<file path="src/rtl/pipe_ctrl_pkg.sv">
// Shared definitions for the pipeline hazard controller: FSM state
// encodings, flush-length default, counter width and the load-use test.
package pipe_ctrl_pkg;

    typedef enum logic [1:0] {
        RUN    = 2'd0,
        LSTALL = 2'd1,
        FLUSH  = 2'd2,
        MWAIT  = 2'd3
    } hz_state_t;

    localparam int FLUSH_CYCLES_DEF = 2;
    localparam int CNT_W            = 3;

    // True when the ID instruction reads the register a pending load in EX writes.
    function automatic logic load_use_hit(
        input logic       ex_valid,
        input logic       ex_mem_read,
        input logic [4:0] ex_rd,
        input logic [4:0] id_rs1,
        input logic       id_rs1_used,
        input logic [4:0] id_rs2,
        input logic       id_rs2_used
    );
        return ex_valid && ex_mem_read && (ex_rd != 5'd0) &&
               ((id_rs1_used && (id_rs1 == ex_rd)) ||
                (id_rs2_used && (id_rs2 == ex_rd)));
    endfunction

endpackage

</file>
<file path="src/rtl/hazard_stats.sv">
// Free-running 32-bit stall statistics: one counter per stall kind,
// each advancing once per cycle its stall is asserted and wrapping at 2^32.
module hazard_stats (
    input  logic        clk,
    input  logic        rst_n,
    input  logic        load_stall,
    input  logic        branch_stall,
    input  logic        pipe_freeze,
    output logic [31:0] stall_load_cnt,
    output logic [31:0] stall_branch_cnt,
    output logic [31:0] stall_mem_cnt
);

    logic [2:0]  event_vec;
    logic [31:0] count_reg [3];

    assign event_vec = {pipe_freeze, branch_stall, load_stall};

    generate
        for (genvar gi = 0; gi < 3; gi++) begin : g_cnt
            // Count cycles in which this stall kind is active.
            always_ff @(posedge clk or negedge rst_n) begin
                if (!rst_n) begin
                    count_reg[gi] <= 32'd0;
                end else if (event_vec[gi]) begin
                    count_reg[gi] <= count_reg[gi] + 32'd1;
                end
            end
        end
    endgenerate

    assign stall_load_cnt   = count_reg[0];
    assign stall_branch_cnt = count_reg[1];
    assign stall_mem_cnt    = count_reg[2];

endmodule

</file>
<file path="src/rtl/pipeline_hazard_ctrl.sv">
// Pipeline hazard controller: load-use stall, branch redirect flush and
// data-memory wait freeze for a classic 5-stage pipeline.
// Optional statistics counters are built when HAZARD_STATS_EN is defined.
module pipeline_hazard_ctrl
    import pipe_ctrl_pkg::*;
#(
    parameter int FLUSH_CYCLES = FLUSH_CYCLES_DEF
) (
    input  logic        clk,
    input  logic        rst_n,
    input  logic [4:0]  id_rs1,
    input  logic [4:0]  id_rs2,
    input  logic        id_rs1_used,
    input  logic        id_rs2_used,
    input  logic        ex_valid,
    input  logic        ex_mem_read,
    input  logic [4:0]  ex_rd,
    input  logic        ex_redirect,
    input  logic        dmem_req,
    input  logic        dmem_ready,
    output logic        load_stall,
    output logic        branch_stall,
    output logic        id_ex_flush,
    output logic        pc_hold,
    output logic        pipe_freeze,
`ifdef HAZARD_STATS_EN
    output logic [31:0] stall_load_cnt,
    output logic [31:0] stall_branch_cnt,
    output logic [31:0] stall_mem_cnt,
`endif
    output logic [1:0]  state
);

    localparam logic [CNT_W-1:0] CNT_LOAD = CNT_W'(FLUSH_CYCLES - 1);

    hz_state_t        state_reg, state_next;
    hz_state_t        saved_reg, saved_next;
    hz_state_t        eff_state;
    logic [CNT_W-1:0] cnt_reg, cnt_next;
    logic             mem_wait;
    logic             hz;

    assign mem_wait = dmem_req & ~dmem_ready;
    assign hz       = load_use_hit(ex_valid, ex_mem_read, ex_rd,
                                   id_rs1, id_rs1_used, id_rs2, id_rs2_used);
    assign state    = state_reg;

    // State, flush counter and the state parked during a memory wait.
    always_ff @(posedge clk or negedge rst_n) begin
        if (!rst_n) begin
            state_reg <= RUN;
            saved_reg <= RUN;
            cnt_reg   <= '0;
        end else begin
            state_reg <= state_next;
            saved_reg <= saved_next;
            cnt_reg   <= cnt_next;
        end
    end

    // Next-state and stall outputs. The cycle that ends a memory wait is
    // handled as a normal cycle of the parked state, so a flush keeps
    // squashing and a redirect held through the wait is acted on then.
    always_comb begin
        state_next   = state_reg;
        saved_next   = saved_reg;
        cnt_next     = cnt_reg;
        load_stall   = 1'b0;
        branch_stall = 1'b0;
        id_ex_flush  = 1'b0;
        pc_hold      = 1'b0;
        pipe_freeze  = 1'b0;
        eff_state    = (state_reg == MWAIT) ? saved_reg : state_reg;

        if (!rst_n) begin
            // Outputs forced low while reset is held.
            state_next = RUN;
        end else if (mem_wait) begin
            pipe_freeze = 1'b1;
            pc_hold     = 1'b1;
            state_next  = MWAIT;
            if (state_reg != MWAIT) begin
                saved_next = state_reg;
            end
        end else begin
            saved_next = RUN;
            unique case (eff_state)
                FLUSH: begin
                    // EX holds a bubble here, so a redirect is ignored.
                    branch_stall = 1'b1;
                    if (cnt_reg != '0) begin
                        cnt_next = cnt_reg - CNT_W'(1);
                    end
                    state_next = (cnt_reg <= CNT_W'(1)) ? RUN : FLUSH;
                end
                RUN, LSTALL: begin
                    if (ex_redirect) begin
                        branch_stall = 1'b1;
                        id_ex_flush  = 1'b1;
                        cnt_next     = CNT_LOAD;
                        state_next   = (FLUSH_CYCLES > 1) ? FLUSH : RUN;
                    end else if ((eff_state == RUN) && hz) begin
                        load_stall  = 1'b1;
                        pc_hold     = 1'b1;
                        id_ex_flush = 1'b1;
                        state_next  = LSTALL;
                    end else begin
                        state_next = RUN;
                    end
                end
                default: begin
                    state_next = RUN;
                end
            endcase
        end
    end

`ifdef HAZARD_STATS_EN
    hazard_stats u_stats (
        .clk              (clk),
        .rst_n            (rst_n),
        .load_stall       (load_stall),
        .branch_stall     (branch_stall),
        .pipe_freeze      (pipe_freeze),
        .stall_load_cnt   (stall_load_cnt),
        .stall_branch_cnt (stall_branch_cnt),
        .stall_mem_cnt    (stall_mem_cnt)
    );
`endif

endmodule
</file>
<file path="config.mk">
export PLATFORM = asap7
export DESIGN_NAME = pipeline_hazard_ctrl
export DESIGN_NICKNAME = d
export VERILOG_FILES = /design/src/rtl/pipe_ctrl_pkg.sv /design/src/rtl/hazard_stats.sv /design/src/rtl/pipeline_hazard_ctrl.sv
export SDC_FILE = /design/constraint.sdc
export NUM_CORES = 1
export LEC_CHECK = 0
export ABC_AREA = 0
export BUFFER_PORTS_ARGS = -buffer_cell BUFx4_ASAP7_75t_R
export CELL_PAD_IN_SITES_DETAIL_PLACEMENT = 0
export CELL_PAD_IN_SITES_GLOBAL_PLACEMENT = 1
export CORE_MARGIN = 1
export CORE_UTILIZATION = 35
export CORNER = TC
export CTS_CLUSTER_DIAMETER = 40
export DETAILED_ROUTE_END_ITERATION = 10
export PLACE_DENSITY_LB_ADDON = 0.3
export RECOVER_POWER = 25
export SLEW_MARGIN = 20
export SYNTH_ARGS = -nofsm -noshare
export SYNTH_HDL_FRONTEND = slang
export SYNTH_SLANG_ARGS = --single-unit
</file>
<file path="constraint.sdc">
# times in ps, capacitances in fF
create_clock -name clk -period 358 [get_ports clk]
set_clock_uncertainty 15 [all_clocks]
set_input_delay 107.4 -clock clk [delete_from_list [all_inputs] [get_ports clk]]
set_output_delay 107.4 -clock clk [all_outputs]
set_load 5 [all_outputs]
</file>
==> results.md, run 1 <==
* Core area at 24.7 µm²
* Synth top area share at between 20% and 30%
* Port Buffers at 30
* Total Wirelength at about 240 µm
* HPWL after detailed placement at about 210 µm
* Post-synthesis sequential area ratio at approximately 29%
* I/O pins at 31
* Slowest stage delay, CP at ~49 ps
* Final setup violating endpoints at 4
* Hold-fix buffers, CTS at 0
* Slowest stage cell, crit path: OR5x1
* Total power at approximately 0.090 mW
* Num rows at 18
* Worst-case reg-to-reg path depth at 6
* Largest net degree at the start of global routing at 14
* Worst Path Buf+Inv at 2
* Max-Cap Viols at 0
* CTS Buf Count at 3
* TNS Setup at -135 ps
* Gr usage total at 6.40%
* Critical path fanouts, max at 3
* Die Y at between 7 and 8 µm
* Number of global-route vias before repair at roughly 940
* Slew headroom at 82.7%
* Clock transition at path regs at between 15 and 20 ps
* Arr. time, crit path at around 280 ps
* Layout cell share with drive strength beyond 1 at approximately 64%
* CTS H-tree depth at 1
* Seq cells post-synth at 7
* Library cells used by synthesis at 24
* N_diodes at 0
* Mean Syn Cell Area at 0.131 µm²
* FFs w/ async S/R, synth at 100%
* Area grow syn2layout at 79.2%
* Highest Clock Rate at roughly 2500 MHz
* WP data required at ~240 ps
* Fin nets at between 150 and 200
* First-pass GRT wire length at 408 µm
* Hold Path Class: flop to flop
* Initial DRC count at 13
* DR WL/cell at roughly 1.5 µm
* Synthesized instance count at 70
* Max reg flops at 3
* Die area at 50.7 µm²
* Routed vias/inst at 5.31
* Routed via count at approximately 870
* Worst-skew pair later-pin latency at 38 ps
* Area leader, netlist: DFFASRHQNx1
* Final ANT Viol Nets at 0
* DRC errors left at 0
* Crit path max-delay family: simple AND/OR/NAND/NOR gates
* Total gr overflow at 0
* Dpl ws at -68.9 ps
* Worst setup SP type: input port
* Root buf cell: BUFx2
* Clock Sink Count at 7
* Final period util at 113%
* Chip width at between 7 and 8 µm
* VDD IR max at slightly below 0.003 V
* Ys Warns at 1
* Fin crit period at ~400 ps
* CP endpoint kind: output port
* CTS Buffer Depth at 2
* Netlist Area Pre-Place at about 9 µm²
* Failing checks: setup timing
* Outcome: finished, violations left
* Crit-path cells: BUFx12f > OR5x1 > AND3x1 > OA21x2 > AND2x2 > AO32x2 > BUFx6f
* Unrepaired setup endpoints after global routing: yes
* TritonCTS clock tree: done
* Hold Crit Depth at 1
* Most common cell in the netlist: XNOR2x2
* Worst slew pin tran at 55.4 ps
* Crit path kind: input port to output port
* Final hold violation count at 0
* Slew Viols, Final at 0
* Critical Path Stages at 7
* Top cells by count, synth: XNOR2x2 (10), DFFASRHQNx1 (7), NAND2x1 (7)
* P per Cell Area at between 5000 and 6000 nW/µm²
* Initial DRT Pass Iterations at 2
* Initial Util at about 37%
* Main flop type after synthesis: DFFASRHQNx1
* Largest cells by area after synthesis: DFFASRHQNx1 (29%), XNOR2x2 (17%), NAND2x1 (6.7%), AND4x1 (5.6%), AND3x1 (4.8%)
* Final worst slack at -47.6 ps
* Leak pwr at about 15 nW
* Routability Congestion at approximately 0.52
## layout by cell type (no fill, tap or decap), types with 4 or more instances in the layout
cell type | synthesis | final
BUFx2 | 1 | 5
BUFx3 | 0 | 14
BUFx4f | 0 | 7
XNOR2x2 | 10 | 10
BUFx6f | 0 | 10
TIEHIx1 | 1 | 7
BUFx4 | 0 | 13
AND4x1 | 5 | 4
DFFASRHQNx1 | 7 | 7
NAND2x1 | 7 | 7
OA21x2 | 4 | 4
INVx1 | 5 | 5
AND3x1 | 5 | 5
## cell families after synthesis
group	count (synthesis)	share of synthesized area, %
and+or+nand+nor	27	27.7
AOI/OAI and AO/OA	17	20.7
xor gates and xnor gates	10	17.5
buffers and inverters	8	4.77
DFF	7	28.9
other	1	0.477
## worst register-to-register path: stages (launching register included)
cell and delay (ps):
DFFASRHQNx1 77, AO21x2 38, BUFx6f 19, BUFx3 17, BUFx3 20, OR5x1 46, OAI21x1 10
## power breakdown
part           switching [mW]  internal [mW]
combinational          0.0146         0.0254
sequential            0.00221         0.0179
clock                 0.00947         0.0202
total                  0.0263         0.0635
## metrics by stage
stage	hold WS [ps]	cells	instance area [µm²]	utilization, %
after floorplan	41.7	76	9.48	-
after global placement	44.9	156	14.9	60.6
after detailed placement	46.6	156	14.9	60.6
after CTS	46.0	162	16.2	65.8
after global routing	48.0	163	16.4	66.6
final	46.3	163	16.4	66.6
## repair_timing
item                                    in CTS  in global routing
pin swaps                                   17                  1
endpoints found under the setup margin       4                  4
setup buffers                                2                  1
cloned                                       0                  0
gates resized for setup                     28                  2
## cell type report
type / instances / area (µm²)
fill: 136 / 8.24
tap: 36 / 1.05
timing repair buffer: 48 / 5.50
sequential: 7 / 2.65
multi-input combinational: 54 / 6.14
inverter: 7 / 0.365
tie: 7 / 0.306
clock buffer: 4 / 0.423
## routing by layer
metal / vias up / global-route usage, % / share of wire (%) / routed length (µm)
M5: 0 / 2.82 / 4.2 / 10
M7: - / 0 / 0 / 0
M6: 0 / 0 / 0 / 0
M2: 445 / 10.5 / 30 / 73
M4: 13 / 2.92 / 10 / 25
M1: 358 / - / - / -
M3: 50 / 14.6 / 55 / 132
## worst paths after layout
kind,start,to,slack [ps]
worst max-delay path,ex_rd[0],id_ex_flush,-48
worst min-delay path,cnt_reg[2],cnt_reg[2],46
worst max register to register,state[1],cnt_reg[1],98
worst min register to register,cnt_reg[2],cnt_reg[2],46
max in group asynchronous,rst_n,state[0],211
min in group asynchronous,rst_n,cnt_reg[0],95
No activity file was read; power rests on OpenSTA's default activity.
==> run 2, diff against run 1 <==
--- a/config.mk
+++ b/config.mk
@@ -9,7 +9,7 @@
 export BUFFER_PORTS_ARGS = -buffer_cell BUFx4_ASAP7_75t_R
 export CELL_PAD_IN_SITES_DETAIL_PLACEMENT = 0
 export CELL_PAD_IN_SITES_GLOBAL_PLACEMENT = 1
-export CORE_MARGIN = 1
+export CORE_MARGIN = 2
 export CORE_UTILIZATION = 35
 export CORNER = TC
 export CTS_CLUSTER_DIAMETER = 40
==> run 2 against run 1 <==
  * The run still ends with setup timing unresolved
  * Total power fell by 11%
  * Count of clock-buffer cells in the layout did not move
  * Sequential share of layout area rose by 0.19 points
  * Final cell count fell by 1.2%
  * Critical path type unchanged
  * Largest cell class unchanged
==> results.md, run 2 (same netlist as run 1, synthesis figures left out) <==
* Outcome: finished, violations left (unchanged)
* Failing checks: setup timing (unchanged)
* Gr usage total at 3.95% (was 6.40%)
* Crit-path cells: BUFx12f > OR5x1 > AND3x1 > OA21x2 > AND2x2 > AO32x2 > BUFx6f (unchanged)
* Hold Path Sink: cnt_reg[2] (unchanged)
* Num rows at 18 (unchanged)
* Final hold violation count at 0 (unchanged)
* Die area at 83.1 µm² (was 50.7 µm²)
* Critical path fanouts, max at 3 (unchanged)
* Initial DRC count at 8 (was 13)
* Crit Reg-Reg Endpoint: cnt_reg[1] (unchanged)
* Unrepaired setup endpoints after global routing: yes (unchanged)
* Area grow syn2layout at 77.1% (was 79.2%)
* Number of global-route vias before repair at 881 (was 939)
* Clock transition at path regs at 15 ps (was 18 ps)
* HPWL after detailed placement at 224 µm (was 208 µm)
* N_diodes at 0 (unchanged)
* Routed vias/inst at 5.41 (was 5.31)
* Total Wirelength at 254 µm (was 240 µm)
* Final setup violating endpoints at 4 (unchanged)
* Fin nets at 150 (was 152)
* Worst-skew pair later-pin latency at 37 ps (was 38 ps)
* Total power at 0.0798 mW (was 0.0898 mW)
* I/O pins at 31 (unchanged)
* Hold-fix buffers, CTS at 0 (unchanged)
* Highest Clock Rate at 2460 MHz (was 2470 MHz)
* DRC errors left at 0 (unchanged)
* Area after DPL at 14.7 µm² (was 14.9 µm²)
* Leak pwr at 15.0 nW (was 15.2 nW)
* Chip width at 9.12 µm (was 7.12 µm)
* Most frequent cells in the layout: BUFx6f (14), BUFx4 (13), BUFx3 (12), XNOR2x2 (10) (was BUFx3 (14), BUFx4 (13), XNOR2x2 (10), BUFx6f (10))
* Port Buffers at 30 (unchanged)
* Core area at 24.4 µm² (was 24.7 µm²)
* Max-Cap Viols at 0 (unchanged)
* DR WL/cell at 1.58 µm (was 1.47 µm)
* Initial Util at 37.6% (was 37.2%)
* Routed via count at 871 (was 866)
* Final period util at 114% (was 113%)
* CTS Buf Count at 3 (unchanged)
* Slowest stage cell, crit path: OR5x1 (unchanged)
* Worst setup SP type: input port (unchanged)
* Fin crit period at 407 ps (was 406 ps)
* Reg-to-reg slack, setup at 89 ps (was 98 ps)
* Die Y at 9.12 µm (was 7.12 µm)
* Clock Sink Count at 7 (unchanged)
* Hold Path Class: flop to flop (unchanged)
* Cell area after layout at 16.2 µm² (was 16.4 µm²)
* Worst slew pin tran at 53.4 ps (was 55.4 ps)
* Total gr overflow at 0 (unchanged)
* First-pass GRT wire length at 402 µm (was 408 µm)
* Initial DRT Pass Iterations at 3 (was 2)
* Worst-case reg-to-reg path depth at 6 (unchanged)
* Root buf cell: BUFx2 (unchanged)
* FILL cells at 126 (was 136)
* Crit path kind: input port to output port (unchanged)
* TritonCTS clock tree: done (unchanged)
* Worst reg2reg path startpoint: state[1] (unchanged)
* Hold path startpoint: cnt_reg[2] (unchanged)
* Hold Crit Depth at 1 (unchanged)
* Dpl ws at -69.7 ps (was -68.9 ps)
* Final ANT Viol Nets at 0 (unchanged)
* Final worst slack at -48.8 ps (was -47.6 ps)
* CP endpoint kind: output port (unchanged)
* Largest net degree at the start of global routing at 13 (was 14)
* Routability Congestion at 0.515 (was 0.518)
* Most common cell after layout, fill and taps aside: BUFx6f (was BUFx3)
* Arr. time, crit path at 284 ps (was 283 ps)
* Slew Viols, Final at 0 (unchanged)
* Max reg flops at 3 (unchanged)
* CTS H-tree depth at 1 (unchanged)
* P per Cell Area at 4910 nW/µm² (was 5460 nW/µm²)
* Slowest stage delay, CP at 49 ps (about the same)
* VDD IR max at 0.00220 V (was 0.00295 V)
* WHS at 45.5 ps (was 46.3 ps)
* WP data required at 236 ps (about the same)
* Slew headroom at 83.3% (was 82.7%)
* CTS Buffer Depth at 2 (unchanged)
* Layout cell share with drive strength beyond 1 at 63.2% (was 63.8%)
-- run 2: cell count changes in the layout (fill, tap and decap cells not counted), sizes merged --
| cell | previous run | this run |
|---|---|---|
| BUF | 52 | 50 |
-- run 2: worst max-delay path, delay by kind of cell --
| family | cells | cell delay (ps) |
|---|---|---|
| AO/OA/AOI/OAI | 2 | 54 |
| buffers and inverters | 2 | 34 |
| AND/OR/NAND/NOR | 3 | 88 |
-- run 2: timing repair --
action	CTS	global route
setup buffers	3	1
pin swaps	18	10
setup endpoints to repair	4	4
gates resized for setup	28	6
-- run 2: through the flow --
step / util, % / std cells / setup TNS [ps]
floorplan: - / 76 / -36.5
global placement: 60.2 / 153 / -207
detailed placement: 60.2 / 153 / -209
CTS: 65.2 / 160 / -140
global route: 66.5 / 161 / -156
finish: 66.5 / 161 / -136
-- run 2: per-layer routing --
| metal | share of wire (%) | routed length (µm) | global-route usage (%) |
|---|---|---|---|
| M2 | 33 | 83 | 6.35 |
| M3 | 42 | 106 | 7.09 |
| M4 | 15 | 39 | 3.29 |
| M5 | 9.4 | 24 | 2.97 |
| M6 | 0 | 0 | 0 |
| M7 | 0 | 0 | 0 |
-- run 2: power breakdown --
group / leakage [nW] / internal (mW) / switching (mW)
clock: 0.273 / 0.0112 / 0.00860
sequential: 1.12 / 0.0180 / 0.00220
combinational: 13.6 / 0.0255 / 0.0142
total: 15.0 / 0.0547 / 0.0250
-- run 2: worst max path at each step --
stage	from	end	slack (ps)	depth (start not counted)
floorplan	ex_rd[4]	id_ex_flush	-18	5
global placement	ex_rd[4]	id_ex_flush	-68	7
CTS	ex_rd[0]	id_ex_flush	-49	7
detailed placement	ex_rd[4]	id_ex_flush	-70	7
finish	ex_rd[4]	id_ex_flush	-49	7
global route	ex_rd[4]	id_ex_flush	-53	7
-- run 2: layout make-up --
cell class | instances | area [µm²] | share of cell area (%)
multi-input cells | 54 | 6.14 | 37.8
repair buffers | 46 | 5.44 | 33.5
flip-flops and latches | 7 | 2.65 | 16.3
well taps | 36 | 1.05 | 6.46
inverters | 7 | 0.365 | 2.24
tie cells | 7 | 0.306 | 1.89
clock buffers | 4 | 0.292 | 1.80
